`src/rtl/wq_pkg.sv`:
```
// Shared types and constants for the water-quality acquisition front end.
// Holds the reader FSM states, the ADC command bits and the level range.
// No logic of its own beyond the per-period command-bit lookup.
package wq_pkg;

  typedef enum logic [2:0] {
    IDLE,
    CS_SETUP,
    SHIFT,
    CS_HOLD,
    DONE
  } adc_state_t;

  // Command bits sent at the head of every frame (single-ended, MSB first)
  localparam logic CMD_START = 1'b1;
  localparam logic CMD_SGL   = 1'b1;
  localparam logic CMD_MSBF  = 1'b1;

  localparam int LEVEL_MAX     = 9;
  localparam int LEVEL_W       = 4;
  localparam int FRAME_PERIODS = 16;
  localparam int NULL_PERIOD   = 4;

  // MOSI value for a given SCLK period; period 2 carries the channel (ODD) bit
  function automatic logic cmd_bit(input logic [3:0] period, input logic ch);
    logic b;
    case (period)
      4'd0:    b = CMD_START;
      4'd1:    b = CMD_SGL;
      4'd2:    b = ch;
      4'd3:    b = CMD_MSBF;
      default: b = 1'b0;
    endcase
    return b;
  endfunction

endpackage

```
`src/rtl/spi_frame_engine.sv`:
```
// Shifts one 16-period SPI frame: drives SCLK/MOSI, samples null bit + result on MISO.
// Latency: done is asserted combinationally on the final SCLK falling edge, 32*CLK_DIV cycles after go.
// No backpressure: once started the frame runs to completion unless reset.
module spi_frame_engine
  import wq_pkg::*;
#(
  parameter int CLK_DIV  = 25,
  parameter int ADC_BITS = 10
) (
  input  logic                clk,
  input  logic                rst,
  input  logic                go,
  input  logic                ch,
  input  logic                miso,
  output logic                sclk,
  output logic                mosi,
  output logic                done,
  output logic                null_bit,
  output logic [ADC_BITS-1:0] result
);

  localparam int DW = $clog2(CLK_DIV);
  localparam logic [3:0] FIRST_CAP   = 4'(NULL_PERIOD);
  localparam logic [3:0] LAST_CAP    = 4'(NULL_PERIOD + ADC_BITS);
  localparam logic [3:0] LAST_PERIOD = 4'(FRAME_PERIODS - 1);

  logic              active;
  logic [DW-1:0]     div_cnt;
  logic [3:0]        period;
  logic [ADC_BITS:0] shreg;
  logic              half_end;

  assign half_end = active && (div_cnt == DW'(CLK_DIV - 1));
  assign done     = half_end && sclk && (period == LAST_PERIOD);
  // Null bit is the first bit captured, so it ends up at the top of the shifter
  assign null_bit = shreg[ADC_BITS];
  assign result   = shreg[ADC_BITS-1:0];

  // SCLK half-period divider, period counter, MOSI update on falls, MISO capture on rises
  always_ff @(posedge clk) begin
    if (rst) begin
      active  <= 1'b0;
      div_cnt <= '0;
      period  <= '0;
      sclk    <= 1'b0;
      mosi    <= 1'b0;
      shreg   <= '0;
    end else if (go) begin
      active  <= 1'b1;
      div_cnt <= '0;
      period  <= '0;
      sclk    <= 1'b0;
      mosi    <= cmd_bit(4'd0, ch);
    end else if (active) begin
      if (half_end) begin
        div_cnt <= '0;
        if (!sclk) begin
          sclk <= 1'b1;
          if (period >= FIRST_CAP && period <= LAST_CAP) begin
            shreg <= {shreg[ADC_BITS-1:0], miso};
          end
        end else begin
          sclk <= 1'b0;
          if (period == LAST_PERIOD) begin
            active <= 1'b0;
            mosi   <= 1'b0;
          end else begin
            period <= period + 4'd1;
            mosi   <= cmd_bit(period + 4'd1, ch);
          end
        end
      end else begin
        div_cnt <= div_cnt + 1'b1;
      end
    end
  end

endmodule

```
`src/rtl/sensor_adc_reader.sv`:
```
// Periodically reads ADC channels 0 (water) and 1 (gas) and quantises each to a 0-9 level.
// Latency: request sampled at edge N -> level_valid in the cycle after edge N+1+68*CLK_DIV.
// Requests arriving while busy collapse into a single pending pair run after the current one.
module sensor_adc_reader
  import wq_pkg::*;
#(
  parameter int CLK_DIV       = 25,
  parameter int SAMPLE_PERIOD = 50000,
  parameter int ADC_BITS      = 10
) (
  input  logic                clk,
  input  logic                rst,
  input  logic                start,
  input  logic                adc_miso,
  output logic                adc_cs_n,
  output logic                adc_sclk,
  output logic                adc_mosi,
  output logic [3:0]          water_level,
  output logic [3:0]          gas_level,
  output logic [ADC_BITS-1:0] water_raw,
  output logic [ADC_BITS-1:0] gas_raw,
  output logic                level_valid,
  output logic                busy,
  output logic                adc_err
);

  localparam int TW = $clog2(SAMPLE_PERIOD);
  localparam int CW = $clog2(CLK_DIV);

  adc_state_t          state, state_nxt;
  logic [TW-1:0]       tmr;
  logic                tick;
  logic                pending;
  logic                ch;
  logic [CW-1:0]       cnt;
  logic                phase_end;
  logic                eng_go;
  logic                eng_done;
  logic                eng_null;
  logic [ADC_BITS-1:0] eng_result;

  // min(LEVEL_MAX, code*10 / 2^ADC_BITS) with 4 bits of headroom for the x10
  function automatic logic [LEVEL_W-1:0] quantise(input logic [ADC_BITS-1:0] code);
    logic [ADC_BITS+3:0] scaled;
    scaled = ({4'b0000, code} * (ADC_BITS + 4)'(10)) >> ADC_BITS;
    if (scaled > (ADC_BITS + 4)'(LEVEL_MAX)) return LEVEL_W'(LEVEL_MAX);
    return scaled[LEVEL_W-1:0];
  endfunction

  assign tick        = (tmr == TW'(SAMPLE_PERIOD - 1));
  assign phase_end   = (cnt == CW'(CLK_DIV - 1));
  assign adc_cs_n    = !((state == CS_SETUP) || (state == SHIFT));
  assign busy        = (state != IDLE);
  assign level_valid = (state == DONE);

  spi_frame_engine #(
    .CLK_DIV (CLK_DIV),
    .ADC_BITS(ADC_BITS)
  ) u_engine (
    .clk     (clk),
    .rst     (rst),
    .go      (eng_go),
    .ch      (ch),
    .miso    (adc_miso),
    .sclk    (adc_sclk),
    .mosi    (adc_mosi),
    .done    (eng_done),
    .null_bit(eng_null),
    .result  (eng_result)
  );

  // Free-running sample timer, wraps every SAMPLE_PERIOD cycles
  always_ff @(posedge clk) begin
    if (rst || tick) tmr <= '0;
    else             tmr <= tmr + 1'b1;
  end

  // Pending request; a new request wins over the clear so none is lost
  always_ff @(posedge clk) begin
    if (rst)                            pending <= 1'b0;
    else if (tick || start)             pending <= 1'b1;
    else if (state == IDLE && pending)  pending <= 1'b0;
  end

  // FSM state register
  always_ff @(posedge clk) begin
    if (rst) state <= IDLE;
    else     state <= state_nxt;
  end

  // Next-state logic and engine kick-off at the end of chip-select setup
  always_comb begin
    state_nxt = state;
    eng_go    = 1'b0;
    case (state)
      IDLE:     if (pending) state_nxt = CS_SETUP;
      CS_SETUP: if (phase_end) begin
                  state_nxt = SHIFT;
                  eng_go    = 1'b1;
                end
      SHIFT:    if (eng_done) state_nxt = CS_HOLD;
      CS_HOLD:  if (phase_end) state_nxt = ch ? DONE : CS_SETUP;
      DONE:     state_nxt = IDLE;
      default:  state_nxt = IDLE;
    endcase
  end

  // Setup/hold phase counter, restarted on every state change
  always_ff @(posedge clk) begin
    if (rst || (state_nxt != state))                cnt <= '0;
    else if (state == CS_SETUP || state == CS_HOLD) cnt <= cnt + 1'b1;
  end

  // Channel sequencing: channel 0 first, then channel 1
  always_ff @(posedge clk) begin
    if (rst)                                      ch <= 1'b0;
    else if (state == IDLE && pending)            ch <= 1'b0;
    else if (state == CS_HOLD && phase_end && !ch) ch <= 1'b1;
  end

  // Result capture at frame end; a set null bit keeps the old reading and flags an error
  always_ff @(posedge clk) begin
    if (rst) begin
      water_raw   <= '0;
      gas_raw     <= '0;
      water_level <= '0;
      gas_level   <= '0;
      adc_err     <= 1'b0;
    end else if (state == SHIFT && eng_done) begin
      if (eng_null) begin
        adc_err <= 1'b1;
      end else begin
        adc_err <= 1'b0;
        if (ch) begin
          gas_raw   <= eng_result;
          gas_level <= quantise(eng_result);
        end else begin
          water_raw   <= eng_result;
          water_level <= quantise(eng_result);
        end
      end
    end
  end

endmodule

```
`config.mk`:
```
export PLATFORM = asap7
export DESIGN_NAME = sensor_adc_reader
export DESIGN_NICKNAME = d
export VERILOG_FILES = /design/src/rtl/wq_pkg.sv /design/src/rtl/spi_frame_engine.sv /design/src/rtl/sensor_adc_reader.sv
export SDC_FILE = /design/constraint.sdc
export NUM_CORES = 1
export LEC_CHECK = 0
export ABC_AREA = 1
export ABC_CLOCK_PERIOD_IN_PS = 360
export BUFFER_PORTS_ARGS = -buffer_cell BUFx4_ASAP7_75t_R
export CELL_PAD_IN_SITES_DETAIL_PLACEMENT = 0
export CELL_PAD_IN_SITES_GLOBAL_PLACEMENT = 2
export CORE_ASPECT_RATIO = 0.8
export CORE_MARGIN = 1
export CORE_UTILIZATION = 35
export CORNER = TC
export CTS_CLUSTER_DIAMETER = 40
export DETAILED_ROUTE_END_ITERATION = 8
export PLACE_DENSITY = 0.7
export SYNTH_ARGS = -nofsm -noshare
export SYNTH_HDL_FRONTEND = slang
export SYNTH_SLANG_ARGS = --single-unit
```
`constraint.sdc`:
```
# times in ps, capacitances in fF
create_clock -name clk -period 360 [get_ports clk]
set_input_delay 72 -clock clk [delete_from_list [all_inputs] [get_ports clk]]
set_output_delay 72 -clock clk [all_outputs]
set_load 10 [all_outputs]
```
`asap7_excerpts/config.mk`:
```
# Some lines of asap7/config.mk
# A value set with ?= is a default, which the design's own settings replace.
export DONT_USE_CELLS          = *x1p*_ASAP7* *xp*_ASAP7*
export DONT_USE_CELLS          += SDF* ICG*
export MIN_ROUTING_LAYER       ?= M2
export MIN_CLK_ROUTING_LAYER   ?= M4
export MAX_ROUTING_LAYER       ?= M7
```
`asap7_excerpts/tech.lef`:
```
# Some lines of asap7/lef/asap7_tech_1x_201209.lef
LAYER M1
  TYPE ROUTING ;
  DIRECTION VERTICAL ;
  PITCH 0.036 ;
  WIDTH 0.018 ;
END M1
LAYER M2
  TYPE ROUTING ;
  DIRECTION HORIZONTAL ;
  WIDTH 0.018 ;
  PITCH 0.045 0.036 ;
END M2
LAYER M3
  TYPE ROUTING ;
  DIRECTION VERTICAL ;
  PITCH 0.036 ;
  WIDTH 0.018 ;
END M3
LAYER M4
  TYPE ROUTING ;
  DIRECTION HORIZONTAL ;
  PITCH 0.048 ;
  WIDTH 0.024 ;
END M4
LAYER M5
  TYPE ROUTING ;
  DIRECTION VERTICAL ;
  PITCH 0.048 ;
  WIDTH 0.024 ;
END M5
LAYER M6
  TYPE ROUTING ;
  DIRECTION HORIZONTAL ;
  PITCH 0.064 ;
  WIDTH 0.032 ;
END M6
LAYER M7
  TYPE ROUTING ;
  DIRECTION VERTICAL ;
  PITCH 0.064 ;
  WIDTH 0.032 ;
  TYPE ROUTING ;
  DIRECTION VERTICAL ;
END M7
# Some lines of asap7/lef/asap7sc7p5t_28_R_1x_220121a.lef
SITE asap7sc7p5t
  CLASS CORE ;
  SIZE 0.054 BY 0.270 ;
END asap7sc7p5t
```
`asap7_excerpts/setRC.tcl`:
```
# Some lines of asap7/setRC.tcl
# Resistance in kohm and capacitance in fF, per um of wire. Final timing uses extracted values instead.
set_layer_rc -layer M2 -resistance 4.62311E-02 -capacitance 1.84542E-01
set_layer_rc -layer M3 -resistance 3.63251E-02 -capacitance 1.53955E-01
set_layer_rc -layer M4 -resistance 2.03083E-02 -capacitance 1.89434E-01
set_layer_rc -layer M5 -resistance 1.93005E-02 -capacitance 1.71593E-01
set_layer_rc -layer M6 -resistance 1.18619E-02 -capacitance 1.76146E-01
set_layer_rc -layer M7 -resistance 1.25311E-02 -capacitance 1.47030E-01
set_wire_rc -signal -resistance 3.23151E-02 -capacitance 1.73323E-01
set_wire_rc -clock -resistance 5.13971E-02 -capacitance 1.44549E-01
```
`asap7_excerpts/cells.lib`:
```
/* Parts of the Liberty data used for synthesis and timing (excerpt, values as in the source). It
   holds, for a selection of cell families, the type with the most instances after synthesis of the
   first run. It also covers part of the worst setup path after layout of the first run. Some of
   that path's arcs have their delay table, in full. Where several tables fit an arc's edges, the
   slowest sets its delay; tables that set no delay on this path are left out. All files have the
   units and conditions of the first. Everything else is left out. */
/* asap7/lib/NLDM/asap7sc7p5t_AO_RVT_TT_nldm_211120.lib.gz */
library (asap7sc7p5t_AO_RVT_TT_nldm_211120) {
  delay_model : table_lookup;
  capacitive_load_unit (1,ff);
  leakage_power_unit : "1pW";
  time_unit : "1ps";
  voltage_unit : "1V";
  input_threshold_pct_fall : 50;
  input_threshold_pct_rise : 50;
  nom_temperature : 25;
  nom_voltage : 0.7;
  output_threshold_pct_fall : 50;
  output_threshold_pct_rise : 50;
  slew_lower_threshold_pct_fall : 10;
  slew_lower_threshold_pct_rise : 10;
  slew_upper_threshold_pct_fall : 90;
  slew_upper_threshold_pct_rise : 90;
  operating_conditions (PVT_0P7V_25C) {
    process : 1;
    temperature : 25;
    voltage : 0.7;
  }
  cell (AOI21x1_ASAP7_75t_R) {
    area : 0.11664;
    leakage_power () {
      value : 126.959;
    }
    pin (Y) {
      direction : output;
      function : "(!A1 * !B) + (!A2 * !B)";
      max_capacitance : 23.04;
    }
    pin (A1) {
      direction : input;
      capacitance : 1.11252;
      rise_capacitance : 1.09883;
      fall_capacitance : 1.11252;
    }
    pin (A2) {
      direction : input;
      capacitance : 0.963289;
      rise_capacitance : 0.963289;
      fall_capacitance : 0.962465;
    }
    pin (B) {
      direction : input;
      capacitance : 1.13437;
      rise_capacitance : 1.13437;
      fall_capacitance : 1.1324;
    }
  }
}
/* asap7/lib/NLDM/asap7sc7p5t_INVBUF_RVT_TT_nldm_220122.lib.gz */
library (asap7sc7p5t_INVBUF_RVT_TT_nldm_211120) {
  lu_table_template (delay_template_7x7_x1) {
    variable_1 : input_net_transition;
    variable_2 : total_output_net_capacitance;
  }
  cell (BUFx4_ASAP7_75t_R) {
    area : 0.10206;
    pin (Y) {
      direction : output;
      function : "A";
      max_capacitance : 184.32;
      timing () {
        related_pin : "A";
        timing_sense : positive_unate;
        timing_type : combinational;
        cell_rise (delay_template_7x7_x1) {
          index_1 ("5, 10, 20, 40, 80, 160, 320");
          index_2 ("2.88, 5.76, 11.52, 23.04, 46.08, 92.16, 184.32");
          values ( \
            "23.7587, 27.5835, 34.109, 46.0553, 69.2477, 115.287, 207.132", \
            "25.4088, 29.4016, 35.8348, 47.7925, 71.0026, 117.017, 208.998", \
            "28.9771, 32.7854, 39.2986, 51.2578, 74.4463, 120.468, 212.361", \
            "35.6106, 39.4194, 45.9622, 57.8366, 80.9503, 126.823, 218.753", \
            "45.6689, 49.6695, 56.3117, 68.2579, 91.2404, 137.248, 229.125", \
            "59.2667, 63.6185, 70.3686, 82.6114, 105.562, 151.419, 242.973", \
            "76.7032, 81.6944, 89.2514, 101.57, 124.54, 170.265, 262.29" \
          );
        }
      }
    }
    pin (A) {
      direction : input;
      capacitance : 0.538751;
      rise_capacitance : 0.538751;
      fall_capacitance : 0.538594;
    }
  }
  cell (INVx1_ASAP7_75t_R) {
    area : 0.04374;
    leakage_power () {
      value : 51.1588;
    }
    pin (Y) {
      direction : output;
      function : "!A";
      max_capacitance : 46.08;
    }
    pin (A) {
      direction : input;
      capacitance : 0.619928;
      rise_capacitance : 0.619928;
      fall_capacitance : 0.619647;
    }
  }
}
/* asap7/lib/NLDM/asap7sc7p5t_OA_RVT_TT_nldm_211120.lib.gz */
library (asap7sc7p5t_OA_RVT_TT_nldm_211120) {
  lu_table_template (delay_template_7x7_x1) {
    variable_1 : input_net_transition;
    variable_2 : total_output_net_capacitance;
  }
  cell (OA21x2_ASAP7_75t_R) {
    area : 0.10206;
    pin (Y) {
      direction : output;
      function : "(A1 * B) + (A2 * B)";
      max_capacitance : 92.16;
      timing () {
        related_pin : "B";
        timing_sense : positive_unate;
        timing_type : combinational;
        when : "(A1 * !A2)";
        cell_rise (delay_template_7x7_x1) {
          index_1 ("5, 10, 20, 40, 80, 160, 320");
          index_2 ("1.44, 2.88, 5.76, 11.52, 23.04, 46.08, 92.16");
          values ( \
            "21.7928, 25.4705, 31.8497, 43.6419, 66.6094, 112.272, 203.448", \
            "22.9436, 26.6196, 33.0126, 44.8115, 67.7867, 113.45, 204.626", \
            "25.2324, 28.9025, 35.2839, 47.0827, 70.0692, 115.737, 206.917", \
            "29.2952, 33.0099, 39.4472, 51.2875, 74.2873, 119.955, 211.137", \
            "35.3927, 39.2085, 45.718, 57.6294, 80.7269, 126.425, 217.599", \
            "43.9124, 47.909, 54.5765, 66.5786, 89.7647, 135.739, 226.766", \
            "55.1543, 59.5648, 66.5564, 78.8002, 101.9, 147.681, 239.123" \
          );
        }
      }
    }
    pin (A1) {
      direction : input;
      capacitance : 0.554684;
      rise_capacitance : 0.547145;
      fall_capacitance : 0.554684;
    }
    pin (A2) {
      direction : input;
      capacitance : 0.584891;
      rise_capacitance : 0.583924;
      fall_capacitance : 0.584891;
    }
    pin (B) {
      direction : input;
      capacitance : 0.572654;
      rise_capacitance : 0.572654;
      fall_capacitance : 0.565111;
    }
  }
}
/* asap7/lib/NLDM/asap7sc7p5t_SEQ_RVT_TT_nldm_220123.lib */
library (asap7sc7p5t_SEQ_RVT_TT_nldm_220123) {
  cell (DFFHQNx1_ASAP7_75t_R) {
    area : 0.2916;
    leakage_power () {
      value : 229.737;
    }
    pin (QN) {
      direction : output;
      function : "IQN";
      max_capacitance : 46.08;
    }
    pin (CLK) {
      direction : input;
      capacitance : 0.474736;
      rise_capacitance : 0.474467;
      fall_capacitance : 0.474736;
    }
    pin (D) {
      direction : input;
      capacitance : 0.558822;
      rise_capacitance : 0.558822;
      fall_capacitance : 0.555706;
    }
    ff (IQN,IQNN) {
      clocked_on : "CLK";
      next_state : "!D";
    }
  }
}
```
Yosys cells after proc, flatten, opt, wreduce, memory -nomap -nowiden
Index checks and enable logic that the tools add are counted.
{"block": "op_classes", "n_addsub": 4, "multipliers": 1, "n_lt_le_gt_ge": 3, "n_eq_ne": 12, "mux": 36, "bitwise_logic": 5, "reduce_logical": 31}
{"operator": "1-bit two-way mux", "n": 25}
{"operator": "16-bit by 1-bit adder with 16-bit output, second input constant", "n": 1}
{"operator": "16-bit equality test, second input constant", "n": 1}
{"operator": "3-bit two-way mux", "n": 5}
{"operator": "10-bit by 3-bit multiplier with 13-bit output, second input constant", "n": 1}
{"operator": "4-bit two-way mux", "n": 3}
{"operator": "3-bit case mux with 4 select lines", "n": 1}
{"operator": "5-bit by 1-bit adder with 5-bit output, second input constant", "n": 2}
{"operator": "5-bit equality test, second input constant", "n": 2}
{"operator": "3-bit AND reduction", "n": 3}
{"operator": "4-bit by 2-bit equality test with 1-bit output, second input constant", "n": 2}
{"operator": "1-bit logical AND", "n": 8}
{"operator": "2-bit nonzero test", "n": 4}
{"operator": "3-bit by 2-bit equality test with 1-bit output, second input constant", "n": 2}
{"operator": "1-bit logical OR", "n": 5}
{"operator": "5-bit two-way mux", "n": 1}
{"operator": "1-bit NOT", "n": 5}
{"operator": "5-bit AND reduction", "n": 1}
{"operator": "4-bit by 1-bit adder with 4-bit output, second input constant", "n": 1}
{"operator": "4-bit by 1-bit equality test with 1-bit output, second input constant", "n": 1}
{"operator": "4-bit equality test, second input constant", "n": 1}
{"operator": "4-bit by 3-bit >= comparator with 1-bit output, second input constant", "n": 1}
{"operator": "4-bit greater-than comparator, second input constant", "n": 1}
{"operator": "4-bit <= comparator, second input constant", "n": 1}
{"operator": "other kinds (12)", "n": 14}
{"block": "word_totals", "regBits": 78, "in_bits": 4, "out_inout_bits": 34, "elab_cells": 108}

Depth between registers and ports, before layout
Gate-level depths: netlist of the first run.
{"block": "depth", "word_depth": 9, "ltp_mapped": 10, "ltp_nobuf": 9}

Cells and area by module
From an unflattened synthesis of the first run, not the netlist that was laid out.
{"block": "unflattened", "hier_cells": 495, "area_unflattened_um2": 62.854}
{"mod": "sensor_adc_reader", "n_inst": 1, "cells_each": 353, "area_each_um2": 43.813, "seq_area_each_um2": 16.038}
{"mod": "spi_frame_engine", "n_inst": 1, "cells_each": 142, "area_each_um2": 19.041, "seq_area_each_um2": 6.707}

Least setup slack after synthesis of the first run
Ideal clock, no wire load.
{"block": "synth_path", "kind": "register to register", "start": "reg u_engine.div_cnt[0]", "end": "reg water_raw[8]", "setup_ps": 20.2, "arrival_ps": 270.2, "required_ps": 339.8, "setup_slack_ps": 69.6, "path_stages_with_launch": 9, "path_buffers": 2, "synth_period_minus_slack_ps": 290.4, "cell_sequence": "DFFHQNx1 > AND2x2 > AND4x1 > BUFx6f > NAND3x2 > NOR3x2 > BUFx12f > AOI21x1 > OA21x2"}
{"block": "synth_between", "elab_chain_cells": 6}
{"item": "start: declaration", "line_no": "spi_frame_engine.sv:28", "source": "logic [DW-1:0] div_cnt;"}
{"item": "start signal: assignment", "line_no": "spi_frame_engine.sv:73", "source": "div_cnt <= div_cnt + 1'b1;"}
{"item": "5-bit equality test", "line_no": "spi_frame_engine.sv:33", "source": "assign half_end = active && (div_cnt == DW'(CLK_DIV - 1));"}
{"item": "1-bit logical AND", "line_no": "spi_frame_engine.sv:33"}
{"item": "1-bit logical AND (2 in a row)", "line_no": "spi_frame_engine.sv:34", "source": "assign done = half_end && sclk && (period == LAST_PERIOD);"}
{"item": "1-bit logical AND", "line_no": "sensor_adc_reader.sv:129", "source": "end else if (state == SHIFT && eng_done) begin"}
{"item": "3-bit AND reduction (no source line)"}
{"item": "end signal: assignment", "line_no": "sensor_adc_reader.sv:138", "source": "water_raw <= eng_result;"}
{"item": "end: declaration", "line_no": "sensor_adc_reader.sv:20", "source": "output logic [ADC_BITS-1:0] water_raw,"}
Every way passes these cells.
A chain may end at the register's enable or synchronous reset.

Final worst setup path of the first run
{"block": "layout_path", "start": "reg state[2]", "end": "out adc_cs_n"}
{"block": "layout_between", "elab_chain_cells": 3, "word_cells_on_any_way": 4, "classes_between": "2 x eq/ne; 2 x reduce/logical"}
{"item": "start: declaration", "line_no": "sensor_adc_reader.sv:30", "source": "adc_state_t state, state_nxt;"}
{"item": "start signal: assignment", "line_no": "sensor_adc_reader.sv:88", "source": "else state <= state_nxt;"}
{"item": "3-bit by 1-bit equality test with 1-bit output / 3-bit by 2-bit equality test with 1-bit output (equally long branches)", "line_no": "sensor_adc_reader.sv:52", "source": "assign adc_cs_n = !((state == CS_SETUP) || (state == SHIFT));"}
{"item": "1-bit logical OR *", "line_no": "sensor_adc_reader.sv:52"}
{"item": "1-bit zero test *", "line_no": "sensor_adc_reader.sv:52"}
{"item": "end: declaration", "line_no": "sensor_adc_reader.sv:15", "source": "output logic adc_cs_n,"}
Mark *: on every way between the ends. The rest lies on a longest branch, timed or not.

The excerpt's cells in the synthesized netlist of the first run
{"cell_type": "INVx1", "n": 85, "area_um2": 3.718}
{"cell_type": "DFFHQNx1", "n": 78, "area_um2": 22.745}
{"cell_type": "AOI21x1", "n": 56, "area_um2": 6.532}
{"cell_type": "OA21x2", "n": 27, "area_um2": 2.756}
{"cell_type": "other types (33)", "n": 222, "area_um2": 24.946}
{"cell_type": "all cells", "n": 468, "area_um2": 60.697}

Cell delays on the worst setup path of the routed design of the first run
Extracted parasitics: loads include the wires, and delays are computed at the effective capacitance, not at the whole load.
{"block": "layout_launch", "kind": "register to output", "launch_clk_at_ps": 64.2}
{"cell_type": "DFFHQNx1", "arc": "CLK->QN", "edges": "rise->fall", "input_wire_delay_ps": 0.0, "input_transition_ps": 24.5, "load_fF": 2.49, "cell_delay_ps": 62.9}
{"cell_type": "INVx2", "arc": "A->Y", "edges": "fall->rise", "input_wire_delay_ps": 0.2, "input_transition_ps": 32.9, "load_fF": 7.07, "cell_delay_ps": 27.7}
{"cell_type": "NOR2x2", "arc": "B->Y", "edges": "rise->fall", "input_wire_delay_ps": 0.6, "input_transition_ps": 37.9, "load_fF": 5.11, "cell_delay_ps": 24.0}
{"cell_type": "NAND2x1", "arc": "B->Y", "edges": "fall->rise", "input_wire_delay_ps": 0.2, "input_transition_ps": 34.6, "load_fF": 1.20, "cell_delay_ps": 19.5}
{"cell_type": "OA21x2", "arc": "B->Y", "edges": "rise->rise", "input_wire_delay_ps": 0.1, "input_transition_ps": 26.6, "load_fF": 1.06, "cell_delay_ps": 25.6}
{"cell_type": "BUFx4", "arc": "A->Y", "edges": "rise->rise", "input_wire_delay_ps": 0.2, "input_transition_ps": 10.9, "load_fF": 10.41, "cell_delay_ps": 33.9}
{"block": "layout_capture", "arrival_ps": 260.8, "required_ps": 288.0, "setup_slack_ps": 27.2}

==> summary.txt, run 1 <==
Status
  – Outcome: complete, no violations

Timing
  – Skew final: between 3 and 4 ps
  – RSZ-0062 raised after global routing: false
  – Fmax: roughly 3000 MHz
  – Period Utilization, post-route: 92.5%
  – Worst slew margin: between 60% and 70%
  – Final hold violations: 0
  – Worst Tran Pin Value: between 100 and 150 ps
  – Slew Viols, Final: 0
  – Final Critical Period: 333 ps
  – Setup_tns: 0 ps
  – Final setup fails: 0

Finish
  – Final nets: 501
  – Layout Utilization: between 30% and 40%
  – Fill cells: between 800 and 900
  – Diodes inserted: 0
  – Layout cell share with drive strength beyond 1: between 20% and 30%
  – Reg area: roughly 23 sq um
  – Area of the multi-input gates: between 30 and 40 sq um
  – Synth-to-layout area growth: 9.49%

Logic synthesis
  – Sequential-to-total area share from yosys stat: a little under two fifths
  – Syn_area_per_cell: 0.130 sq um
  – Register bit count reported by yosys: a little under 80
  – Ys async rst share: 0%
  – Synth area leaders: DFFHQNx1 37%, AOI21x1 11%, INVx1 6.1%, OAI21x1 5.8%, NOR2x1 4.6%
  – Synth unique cells: 37
  – Most frequent cell after synthesis: INVx1
  – Synth Warn #: 1
  – Commonest cells post-synth: 85 x INVx1, 78 x DFFHQNx1, 56 x AOI21x1
  – Area share of the leading cell type in the synthesized netlist: a little under two fifths
  – Synth Flop Type: DFFHQNx1
  – Cells after synthesis: about 470
  – Top cell type by total area after synthesis: DFFHQNx1
  – Synthesized net count: 472
  – Mapped Area: 60.7 sq um

Setup path
  – Worst R2R End: gas_raw[3]
  – Slack of the worst reg-to-reg path: roughly 50 ps
  – Max stage delay on crit path: about 63 ps
  – RR Startpoint: u_engine.div_cnt[0]
  – Worst Path Buf+Inv: 2
  – Critical Path Fanout Max: 6
  – Critical Path Slowest Stage Cell: DFFHQNx1
  – CP delay by family, top: flip-flops
  – CP arrival: 261 ps
  – CP Cell Sequence: INVx2, NOR2x2, NAND2x1, OA21x2, BUFx4
  – Critical path capture point type: output pin
  – FF-to-FF path depth: 7
  – Startpoint types: register
  – CP Class: reg -> out
  – Worst EP required: between 200 and 300 ps

Detailed routing
  – Final wirelength: around 980 microns
  – # DRC: 0
  – Vias: between 3,000 and 4,000
  – Vias per cell: roughly 6.1
  – Routed length on M3: 414 microns
  – Drt pass-1 iters: 3
  – M2 wire length: ~500 microns
  – Routed WL per cell: between 1.5 and 2 microns
  – ANT nets after route: 0
  – DRT iter0 DRCs: 37
  – Wire length on M4: between 50 and 60 microns

Power
  – Power per cell area: between 7000 and 8000 mW/mm^2
  – Switching Share: about a quarter
  – Flop pwr share: 54.1%
  – Int Pwr: approximately 0.36 mW
  – P_leak: approximately 64 nW
  – Comb power frac: between 5 and 6%
  – Clk network pwr share: between 40% and 50%
  – Net Switching: around 0.11 mW
  – VDD IR max: approximately 2.4 mV

Hold path
  – Worst Hold End: pending
  – Cells on Worst Hold Path: 3
  – Worst Hold Launch: start
  – Hold crit path type: in -> reg

Clock network
  – Root buf cell: BUFx4
  – Clock tree buffer depth: 2
  – CTS tree: built
  – Num CTS Buffers: 9
  – Hold bufs inserted after CTS: 0
  – CTS-repair resized insts: 0
  – H-tree depth: 3
  – Post-CTS Setup Inserts: 0
  – Clock sinks: slightly below 80
  – Clk slew on worst S/H paths: roughly 24 ps
  – Worst skew pair latency: ~65 ps

Floorplanning
  – Core area: 171 sq um
  – Die height: 13.8 microns
  – Row Count: 43
  – Chip Width: around 17 microns
  – DIE AREA: 230 sq um
  – I/O Pins: 38
  – Initial Util: between 30% and 40%

Run
  – Max-cap violations: 0

Global routing
  – Final global-route overflow total: 0
  – Largest net degree at the start of global routing: 29
  – Vias in the first global route: 3,434
  – First-pass GRT wire length: between 1.5 and 2 mm
  – GRT Total Usage: under 10%

Placed design
  – Routability congestion estimate: 0.504
  – Port buffer count: 37
  – Hpwl dp: between 700 and 800 microns
## power by group through the flow
stage                     sequential (mW)  combinational [mW]  clock [mW]
after floorplan                     0.269              0.0228           0
after global placement              0.269              0.0248           0
after detailed placement            0.269              0.0249           0
after CTS                           0.258              0.0249       0.201
after global routing                0.258              0.0263       0.208
final                               0.258              0.0247       0.194
## worst max path at each step
stage | end | cells past startpoint | start | slack (ps)
2_1_floorplan | water_raw[8] | 8 | u_engine.div_cnt[0] | 70
3_3_place_gp | gas_raw[2] | 7 | u_engine.div_cnt[0] | 53
3_5_place_dp | gas_raw[3] | 7 | u_engine.div_cnt[0] | 48
4_1_cts | adc_cs_n | 5 | state[2] | 13
5_1_grt | adc_cs_n | 5 | state[2] | 9
6_report | adc_cs_n | 5 | state[2] | 27
## final cells by class
type	instances	area share (%)
clock inverter	2	0.307
inverter	87	5.77
timing repair buffer	42	6.52
clock buffer	14	2.79
tap	86	3.77
multi-input combinational	279	46.6
sequential	78	34.2
## metrics by stage
step,cells,hold WS (ps),instance area [sq um],power [mW],setup WS (ps)
floorplan,468,51.4,60.7,0.292,69.6
finish,588,33.6,66.5,0.477,27.2
global route,588,27.1,66.5,0.492,9.05
CTS,588,30.6,66.4,0.483,12.7
detailed placement,572,53.5,64.3,0.294,47.8
global placement,572,53.4,64.3,0.294,52.9
## worst register-to-register path: cells and delay by family, from the launching register on
kind | cells | stage delay, ps
AOI/OAI and AO/OA | 2 | 55
and+or+nand+nor | 4 | 138
DFF | 1 | 73
buffers and inverters | 1 | 33
## layout by cell type (no fill, tap or decap), types with 2 or more instances in the layout
master,n
OR3x1,10
NAND2x2,2
INVx1,85
AO21x1,7
NOR3x2,2
BUFx6f,2
BUFx10,4
OA21x2,27
OA211x2,6
AND2x2,9
INVx2,2
XOR2x2,15
XNOR2x2,6
AOI21x1,56
BUFx3,3
OAI21x1,30
BUFx4,46
DFFHQNx1,78
NAND3x2,2
INVx5,2
NAND2x1,29
NOR2x1,31
OR4x1,3
AND3x1,23
NOR2x2,2
AND4x1,4
OR2x2,3
NOR3x1,5
## state kept, by name, summed over array words and instances, names as in the netlist, 4 cells and up
| name | cells |
|---|---|
| u_engine.period | 4 |
| cnt | 5 |
| water_level | 4 |
| water_raw | 10 |
| u_engine.div_cnt | 5 |
| u_engine.shreg | 11 |
| gas_level | 4 |
| gas_raw | 10 |
| tmr | 16 |
## logic make-up after synthesis
kind of cell	synth area share (%)
AOI/OAI and AO/OA	24.1
xor gates and xnor gates	5.55
buffers and inverters	11.6
DFF	37.5
and+or+nand+nor	21.3
## metal layers
| metal | vias up | GRT usage (%) | share of wire [%] |
|---|---|---|---|
| M7 | - | 0 | 0 |
| M6 | 0 | 0 | 0 |
| M5 | 0 | 1.34 | 1.8 |
| M4 | 29 | 2.78 | 5.5 |
| M3 | 81 | 9.24 | 42 |
| M2 | 1940 | 13.9 | 50 |
| M1 | 1551 | - | - |
Note: power is estimated with default switching activity, not from simulation.
==> inputs of run 2 (changes only) <==
--- a/config.mk
+++ b/config.mk
@@ -5,18 +5,18 @@
 export SDC_FILE = /design/constraint.sdc
 export NUM_CORES = 1
 export LEC_CHECK = 0
-export ABC_AREA = 1
+export ABC_AREA = 0
 export ABC_CLOCK_PERIOD_IN_PS = 360
 export BUFFER_PORTS_ARGS = -buffer_cell BUFx4_ASAP7_75t_R
 export CELL_PAD_IN_SITES_DETAIL_PLACEMENT = 0
 export CELL_PAD_IN_SITES_GLOBAL_PLACEMENT = 2
 export CORE_ASPECT_RATIO = 0.8
-export CORE_MARGIN = 1
+export CORE_MARGIN = 0.5
 export CORE_UTILIZATION = 35
 export CORNER = TC
 export CTS_CLUSTER_DIAMETER = 40
 export DETAILED_ROUTE_END_ITERATION = 8
-export PLACE_DENSITY = 0.7
+export PLACE_DENSITY = 0.71
 export SYNTH_ARGS = -nofsm -noshare
 export SYNTH_HDL_FRONTEND = slang
 export SYNTH_SLANG_ARGS = --single-unit
==> run 2 against run 1 <==
Hold slack better by 0.43 ps. Via count rose by 8.9%. Clock power hardly changed. Critical path type is now reg -> reg.
==> summary.txt, run 2 <==
Status
  – Outcome: complete, no violations

Logic synthesis
  – Commonest cells post-synth: 78 x DFFHQNx1, 57 x INVx1, 53 x NAND2x1
  – Area share of the leading cell type in the synthesized netlist: 40.1% (+2.6 points)
  – Mapped Area: 56.8 sq um (-6.4%)
  – Synthesized net count: 458 (-3.0%)
  – Synth Flop Type: DFFHQNx1
  – Most frequent cell after synthesis: DFFHQNx1
  – Synth Warn #: 1 (unchanged)
  – Synth area leaders: DFFHQNx1 40%, NAND2x1 8.2%, OA211x2 7.4%, OR3x1 5.9%, AND3x1 4.6%
  – Register bit count reported by yosys: 78 (unchanged)
  – Synth unique cells: 26 (-30%)
  – Sequential-to-total area share from yosys stat: 40.1% (+2.6 points)
  – Ys async rst share: 0% (unchanged)
  – Cells after synthesis: 454 (-3.0%)
  – Syn_area_per_cell: 0.125 sq um (-3.6%)
  – Top cell type by total area after synthesis: DFFHQNx1

Finish
  – Layout cell share with drive strength beyond 1: 33.3% (+6.2 points)
  – Max reg flops: 16 (unchanged)
  – Most frequent cells in the layout: 78 x DFFHQNx1, 57 x INVx1, 53 x NAND2x1, 46 x BUFx4, 38 x OR3x1
  – Fill cells: 824 (-4.2%)
  – Area of the multi-input gates: 29.5 sq um (-4.8%)
  – Final nets: 494 (-1.4%)
  – Diodes inserted: 0 (unchanged)
  – Final non-filler cell total: 579 (-1.5%)
  – Commonest non-fill, non-tap cell in the layout: DFFHQNx1
  – Synth-to-layout area growth: 13.5%
  – Largest reg by FF count: tmr
  – Largest registers: tmr (16), u_engine.shreg (11)
  – Reg area: 22.7 sq um (unchanged)

Global routing
  – GRT Total Usage: 7.14% (+1.6 points)
  – Final global-route overflow total: 0 (unchanged)
  – Largest net degree at the start of global routing: 22 (-24%)
  – Vias in the first global route: 3,539 (+3.1%)
  – First-pass GRT wire length: 1.70 mm (+4.0%)

Setup path
  – CP arrival: 390 ps (+129 ps)
  – Startpoint types: register
  – Max stage delay on crit path: 65 ps (+2 ps)
  – Critical path capture point type: register
  – Critical Path Slowest Stage Cell: OR5x1
  – Most used cell, CP: OR5x1
  – Slack of the worst reg-to-reg path: 23 ps (-27 ps)
  – CP Cell Sequence: OR5x1, OR5x1, OR4x1, OR3x1, XOR2x2, AND2x2
  – CP delay by family, top: simple AND/OR/NAND/NOR gates
  – Worst EP required: 413 ps (+125 ps)
  – Worst Path Buf+Inv: 0 (-2)
  – CP Class: reg -> reg
  – Critical Path Fanout Max: 5 (-1)

Floorplanning
  – Die height: 12.4 microns (-10%)
  – DIE AREA: 189 sq um (-18%)
  – Chip Width: 15.2 microns (-8.9%)
  – I/O Pins: 38 (unchanged)
  – Core area: 160 sq um (-5.9%)
  – Initial Util: 35.4% (-0.20 points)
  – Row Count: 42 (-2.3%)

Clock network
  – Worst skew pair latency: 65 ps (about the same)
  – CTS tree: built
  – Clock sinks: 78 (unchanged)
  – Post-CTS Setup Inserts: 0 (unchanged)
  – Hold bufs inserted after CTS: 0 (unchanged)
  – CTS-repair resized insts: 0 (unchanged)
  – Root buf cell: BUFx4
  – H-tree depth: 3 (unchanged)
  – Clock tree buffer depth: 2 (unchanged)
  – Num CTS Buffers: 9 (unchanged)
  – Clk slew on worst S/H paths: 26 ps (about the same)

Timing
  – Slew Viols, Final: 0 (unchanged)
  – Worst Tran Pin Value: 113 ps (-9.91 ps)
  – Period Utilization, post-route: 93.7% (+1.2 points)
  – Skew final: 4.35 ps (+0.808 ps)
  – Setup_tns: 0 ps (unchanged)
  – Final Critical Period: 337 ps (+4.38 ps)
  – RSZ-0062 raised after global routing: false
  – Worst slew margin: 64.7% (+3.1 points)
  – Final setup fails: 0 (unchanged)
  – Final hold violations: 0 (unchanged)
  – Fmax: 2970 MHz (-1.3%)

Detailed routing
  – Vias per cell: 6.77 (+11%)
  – ANT nets after route: 0 (unchanged)
  – # DRC: 0 (unchanged)
  – Drt pass-1 iters: 4 (+1)
  – Routed WL per cell: 1.80 microns (+8.1%)
  – Final wirelength: 1.04 mm (+6.4%)
  – DRT iter0 DRCs: 61 (+65%)
  – Vias: 3,922 (+8.9%)

Power
  – Net Switching: 0.105 mW (-6.0%)
  – Switching Share: 22.5% (-0.94 points)
  – VDD IR max: 2.34 mV (-2.3%)
  – P_leak: 66.5 nW (+3.4%)
  – Clk network pwr share: 41.0% (+0.3 points)
  – Power per cell area: 7240 mW/mm^2 (+0.94%)
  – Comb power frac: 3.8% (-1.4 points)
  – Flop pwr share: 55.3% (+1.2 points)
  – Int Pwr: 0.362 mW (-0.86%)

Hold path
  – Hold crit path type: in -> reg

Run
  – Max-cap violations: 0 (unchanged)

Placed design
  – Port buffer count: 37 (unchanged)
  – Hpwl dp: 747 microns (+3.1%)
  – Placed cell count: 563 (-1.6%)
  – Routability congestion estimate: 0.519 (+3.0%)
-- run 2: cell count changes in the layout (fill, tap and decap cells not counted), sizes merged, moves of 13 or more --
cell / before / now
AOI21: 56 / 4
OA211: 6 / 36
INV: 89 / 60
OR3: 10 / 38
OAI21: 30 / 6
NOR2: 33 / 10
NAND2: 31 / 53
OA21: 27 / 11
OR2: 3 / 16
-- run 2: logic make-up (layout without fill, tap and decap cells) --
| kind of cell | count (synthesis) | count (layout) | share of synthesized area [%] |
|---|---|---|---|
| compound gates | 81 | 81 | 16.1 |
| xor+xnor | 16 | 16 | 4.52 |
| fa+ha+maj | 4 | 4 | 0.924 |
| buf+inv | 85 | 126 | 7.98 |
| flops | 78 | 78 | 40.1 |
| simple gates | 190 | 190 | 30.4 |
-- run 2: metrics by stage --
step	total power, mW	cell area (sq um)	util, %	hold WS (ps)	setup WS [ps]
after detailed placement	0.287	62.4	38.9	68.4	23.5
after floorplan	0.283	56.8	-	65.2	18.7
after CTS	0.473	64.5	40.2	31.5	22.8
after global routing	0.482	64.5	40.2	29.9	10.5
final	0.467	64.5	40.2	34.0	22.8
after global placement	0.287	62.4	38.9	68.1	26.5
-- run 2: power by group through the flow --
| stage | registers (mW) | clock network [mW] | logic (mW) |
|---|---|---|---|
| final | 0.258 | 0.191 | 0.0176 |
| after global routing | 0.258 | 0.205 | 0.0186 |
| after CTS | 0.258 | 0.197 | 0.0179 |
| after detailed placement | 0.269 | 0 | 0.0178 |
| after global placement | 0.269 | 0 | 0.0178 |
| after floorplan | 0.269 | 0 | 0.0143 |
-- run 2: worst register-to-register path, delay by kind of cell (launching register included) --
kind	cells	stage delay, ps
flops	1	62
simple gates	5	228
xor+xnor	1	35
-- run 2: area by class of cell --
| type | instances | area share, % |
|---|---|---|
| multi-input cells | 291 | 45.8 |
| clock inverters | 3 | 0.384 |
| clock buffers | 13 | 2.78 |
| flip-flops and latches | 78 | 35.3 |
| inverters | 57 | 3.87 |
| repair buffers | 53 | 8.12 |
| well taps | 84 | 3.80 |
-- run 2: worst paths after layout --
kind | from | endpoint | depth (start not counted)
hold reg to reg | cnt[2] | cnt[3] | 2
setup reg to reg | tmr[3] | tmr[15] | 6
hold / removal | rst | gas_level[3] | 2
setup / recovery | tmr[3] | tmr[15] | 6
-- run 2: per-layer routing --
layer,up-vias,GRT usage [%],routed length (microns)
M5,0,1.78,19
M1,1624,-,-
M3,148,12.7,460
M4,29,2.89,67
M6,0,0,0
M7,-,0,0
M2,2121,17.7,496
==> inputs of run 3 (changes only) <==
--- a/config.mk
+++ b/config.mk
@@ -6,7 +6,6 @@
 export NUM_CORES = 1
 export LEC_CHECK = 0
 export ABC_AREA = 0
-export ABC_CLOCK_PERIOD_IN_PS = 360
 export BUFFER_PORTS_ARGS = -buffer_cell BUFx4_ASAP7_75t_R
 export CELL_PAD_IN_SITES_DETAIL_PLACEMENT = 0
 export CELL_PAD_IN_SITES_GLOBAL_PLACEMENT = 2
@@ -17,6 +16,9 @@
 export CTS_CLUSTER_DIAMETER = 40
 export DETAILED_ROUTE_END_ITERATION = 8
 export PLACE_DENSITY = 0.71
+export SLEW_MARGIN = 15
 export SYNTH_ARGS = -nofsm -noshare
 export SYNTH_HDL_FRONTEND = slang
+export SYNTH_HIERARCHICAL = 1
+export SYNTH_MINIMUM_KEEP_SIZE = 0
 export SYNTH_SLANG_ARGS = --single-unit
==> run 3 against run 2 <==
Total power shrank 2.5%. Die area grew 4.0%. Non-clock buffer count grew 12. Register-to-register slack lost 6 ps. Clock-buffer cell count shrank 2. Largest power group unchanged. Via count grew 8.4%. Critical endpoint is now gas_raw[6]. Fmax shrank 1.8%. Sequential power is essentially flat. Combinational power grew 5%.
==> summary.txt, run 3 <==
Setup path
  – Critical path capture point type: register
  – RR Startpoint: u_engine/div_cnt[1]
  – FF-to-FF path depth: 8 (+2)
  – CP Cell Sequence: INVx1, OR4x1, OR3x1, INVx1, AND4x1, AND3x2, OR2x2, OA211x2
  – Most used cell, CP: INVx1
  – Worst EP required: 414 ps (about the same)
  – Startpoint types: register
  – CP Class: reg -> reg
  – Worst R2R End: gas_raw[6]
  – Slack of the worst reg-to-reg path: 17 ps (-6 ps)
  – Setup crit start: u_engine/div_cnt[1]
  – Worst Path Buf+Inv: 2 (+2)
  – CP delay by family, top: simple AND/OR/NAND/NOR gates
  – Max stage delay on crit path: 64 ps (about the same)
  – Critical Path Fanout Max: 17 (+12)
  – CP arrival: 398 ps (+8 ps)
  – Critical Path Slowest Stage Cell: DFFHQNx1

Finish
  – Largest registers: tmr (16), u_engine/shreg (11)
  – Commonest non-fill, non-tap cell in the layout: INVx1
  – Final nets: 534 (+8.1%)
  – Final non-filler cell total: 618 (+6.7%)
  – Max reg flops: 16 (unchanged)
  – Synth-to-layout area growth: 14.7%
  – Layout cell share with drive strength beyond 1: 36.7% (+3.4 points)
  – Most frequent cells in the layout: 81 x INVx1, 78 x DFFHQNx1, 46 x BUFx4, 40 x AND3x1, 29 x OA211x2
  – Diodes inserted: 0 (unchanged)
  – Largest reg by FF count: tmr

Detailed routing
  – ANT nets after route: 0 (unchanged)
  – DRT iter0 DRCs: 138 (+130%)
  – Vias per cell: 6.88 (+1.6%)
  – Vias: 4,252 (+8.4%)
  – Final wirelength: 1.14 mm (+9.7%)
  – # DRC: 0 (unchanged)
  – Drt pass-1 iters: 4 (unchanged)
  – Routed WL per cell: 1.85 microns (+2.8%)

Clock network
  – Clk slew on worst S/H paths: 26 ps (about the same)
  – Clock tree buffer depth: 2 (unchanged)
  – H-tree depth: 3 (unchanged)
  – Num CTS Buffers: 9 (unchanged)
  – Hold bufs inserted after CTS: 0 (unchanged)
  – CTS tree: built
  – Post-CTS Setup Inserts: 0 (unchanged)
  – CTS-repair resized insts: 0 (unchanged)
  – Worst skew pair latency: 66 ps (about the same)
  – Root buf cell: BUFx4
  – Clock sinks: 78 (unchanged)

Power
  – Int Pwr: 0.347 mW (-4.1%)
  – Clk network pwr share: 39.4% (-1.6 points)
  – Power per cell area: 6710 mW/mm^2 (-7.4%)
  – Flop pwr share: 56.5% (+1.2 points)
  – Comb power frac: 4.0% (+0.2 points)
  – P_leak: 72.2 nW (+8.5%)
  – VDD IR max: 2.98 mV (+27%)
  – Switching Share: 23.9% (+1.3 points)
  – Net Switching: 0.109 mW (+3.3%)

Global routing
  – M4 GRT Util: 2.82% (-0.077 points)
  – M2 usage: 18.9% (+1.2 points)
  – Largest net degree at the start of global routing: 35 (+59%)
  – First-pass GRT wire length: 1.87 mm (+10%)
  – Most Crowded Layer GR: M2
  – Vias in the first global route: 3,926 (+11%)
  – GRT Total Usage: 7.35% (+0.22 points)
  – GRT M3 Usage: 12.7% (about the same)
  – Final global-route overflow total: 0 (unchanged)

Logic synthesis
  – Most frequent cell after synthesis: INVx1
  – Syn_area_per_cell: 0.124 sq um (-1.2%)
  – Mapped Area: 59.2 sq um (+4.3%)
  – Synth Flop Type: DFFHQNx1
  – Area share of the leading cell type in the synthesized netlist: 38.4% (-1.6 points)
  – Commonest cells post-synth: 81 x INVx1, 78 x DFFHQNx1, 41 x AND3x1
  – Cells after synthesis: 479 (+5.5%)
  – Sequential-to-total area share from yosys stat: 38.4% (-1.6 points)
  – Synth unique cells: 32 (+23%)
  – Ys async rst share: 0% (unchanged)
  – Top cell type by total area after synthesis: DFFHQNx1
  – Synthesized net count: 483 (+5.5%)
  – Synth area leaders: DFFHQNx1 38%, AND3x1 6.1%, INVx1 6.0%, OA211x2 5.7%, AOI211x1 4.1%
  – Register bit count reported by yosys: 78 (unchanged)
  – Synth Warn #: 33 (+32)

Floorplanning
  – I/O Pins: 38 (unchanged)
  – Initial Util: 36.1% (+0.69 points)
  – Row Count: 42 (unchanged)
  – Die height: 12.6 microns (+1.9%)
  – DIE AREA: 196 sq um (+4.0%)
  – Core area: 164 sq um (+2.3%)
  – Chip Width: 15.5 microns (+2.0%)

Hold path
  – Worst Hold Launch: rst
  – Worst Hold End: ch
  – Cells on Worst Hold Path: 2 (unchanged)
  – Hold crit path type: in -> reg

Timing
  – Worst slew margin: 73.0% (+8.3 points)
  – Period Utilization, post-route: 95.4% (+1.7 points)
  – Fmax: 2910 MHz (-1.8%)
  – Worst Tran Pin Value: 86.6 ps (-26.4 ps)
  – Setup_tns: 0 ps (unchanged)
  – RSZ-0062 raised after global routing: false
  – Final Critical Period: 343 ps (+6.22 ps)
  – Final hold violations: 0 (unchanged)
  – Slew Viols, Final: 0 (unchanged)
  – Final setup fails: 0 (unchanged)
  – Skew final: 4.07 ps (-0.289 ps)

Run
  – Max-cap violations: 0 (unchanged)

Placed design
  – Port buffer count: 37 (unchanged)
  – Routability congestion estimate: 0.541 (+4.1%)
  – Placed cell count: 603 (+7.1%)
  – Hpwl dp: 814 microns (+9.0%)

Status
  – Outcome: complete, no violations
-- run 3: worst max path at each step --
stage	to	slack, ps	cells after the start
after CTS	water_level[2]	16	10
after detailed placement	gas_raw[6]	15	8
final	gas_raw[6]	17	8
after floorplan	water_raw[8]	2	9
after global placement	gas_raw[9]	20	8
after global routing	water_level[2]	3	10
-- run 3: per-layer routing --
layer,share of wire [%],vias to the layer above,wire length [microns]
M3,44,212,499
M5,2.2,0,25
M4,7.0,38,80
M7,0,-,0
M2,47,2279,540
M6,0,0,0
M1,-,1723,-
-- run 3: worst reg2reg max path, stage delays in order (launching register included) --
cell,delay (ps)
DFFHQNx1,64
INVx1,16
OR4x1,41
OR3x1,34
INVx1,13
AND4x1,44
AND3x2,61
OR2x2,34
OA211x2,26
-- run 3: stage by stage --
step	setup WS, ps	util, %	hold WS, ps	power (mW)	cell area [sq um]
after floorplan	2.32	-	56.5	0.283	59.3
after global placement	20.4	40.3	58.8	0.287	66.1
after detailed placement	15.5	40.3	59.7	0.287	66.1
after CTS	16.1	41.4	45.1	0.459	67.9
after global routing	2.76	41.4	44.3	0.469	67.9
final	16.6	41.4	47.4	0.455	67.9
-- run 3: final cells by class --
type / count / area (sq um)
Fill cell: 842 / 96.2
Tap cell: 84 / 2.45
Clock inverter: 4 / 0.335
Timing Repair Buffer: 65 / 6.34
Clock buffer: 11 / 1.47
Inverter: 81 / 3.54
Multi-Input combinational cell: 295 / 31.0
Sequential cell: 78 / 22.7
-- run 3: logic make-up (layout without fill, tap and decap cells) --
kind of cell    count (synthesis)  in the layout  share of synthesized area [%]
simple gates                  193            193                           29.9
buf+inv                       106            161                           9.21
compound gates                 81             81                           17.0
flops                          78             78                           38.4
xor+xnor                       16             16                           4.36
fa+ha+maj                       5              5                           1.11
-- run 3: power by group through the flow --
stage,Combinational [mW],Sequential [mW],Clock [mW]
after global routing,0.0192,0.258,0.192
after detailed placement,0.0185,0.269,0
after CTS,0.0185,0.258,0.183
after global placement,0.0184,0.269,0
final,0.0184,0.258,0.180
after floorplan,0.0137,0.269,0
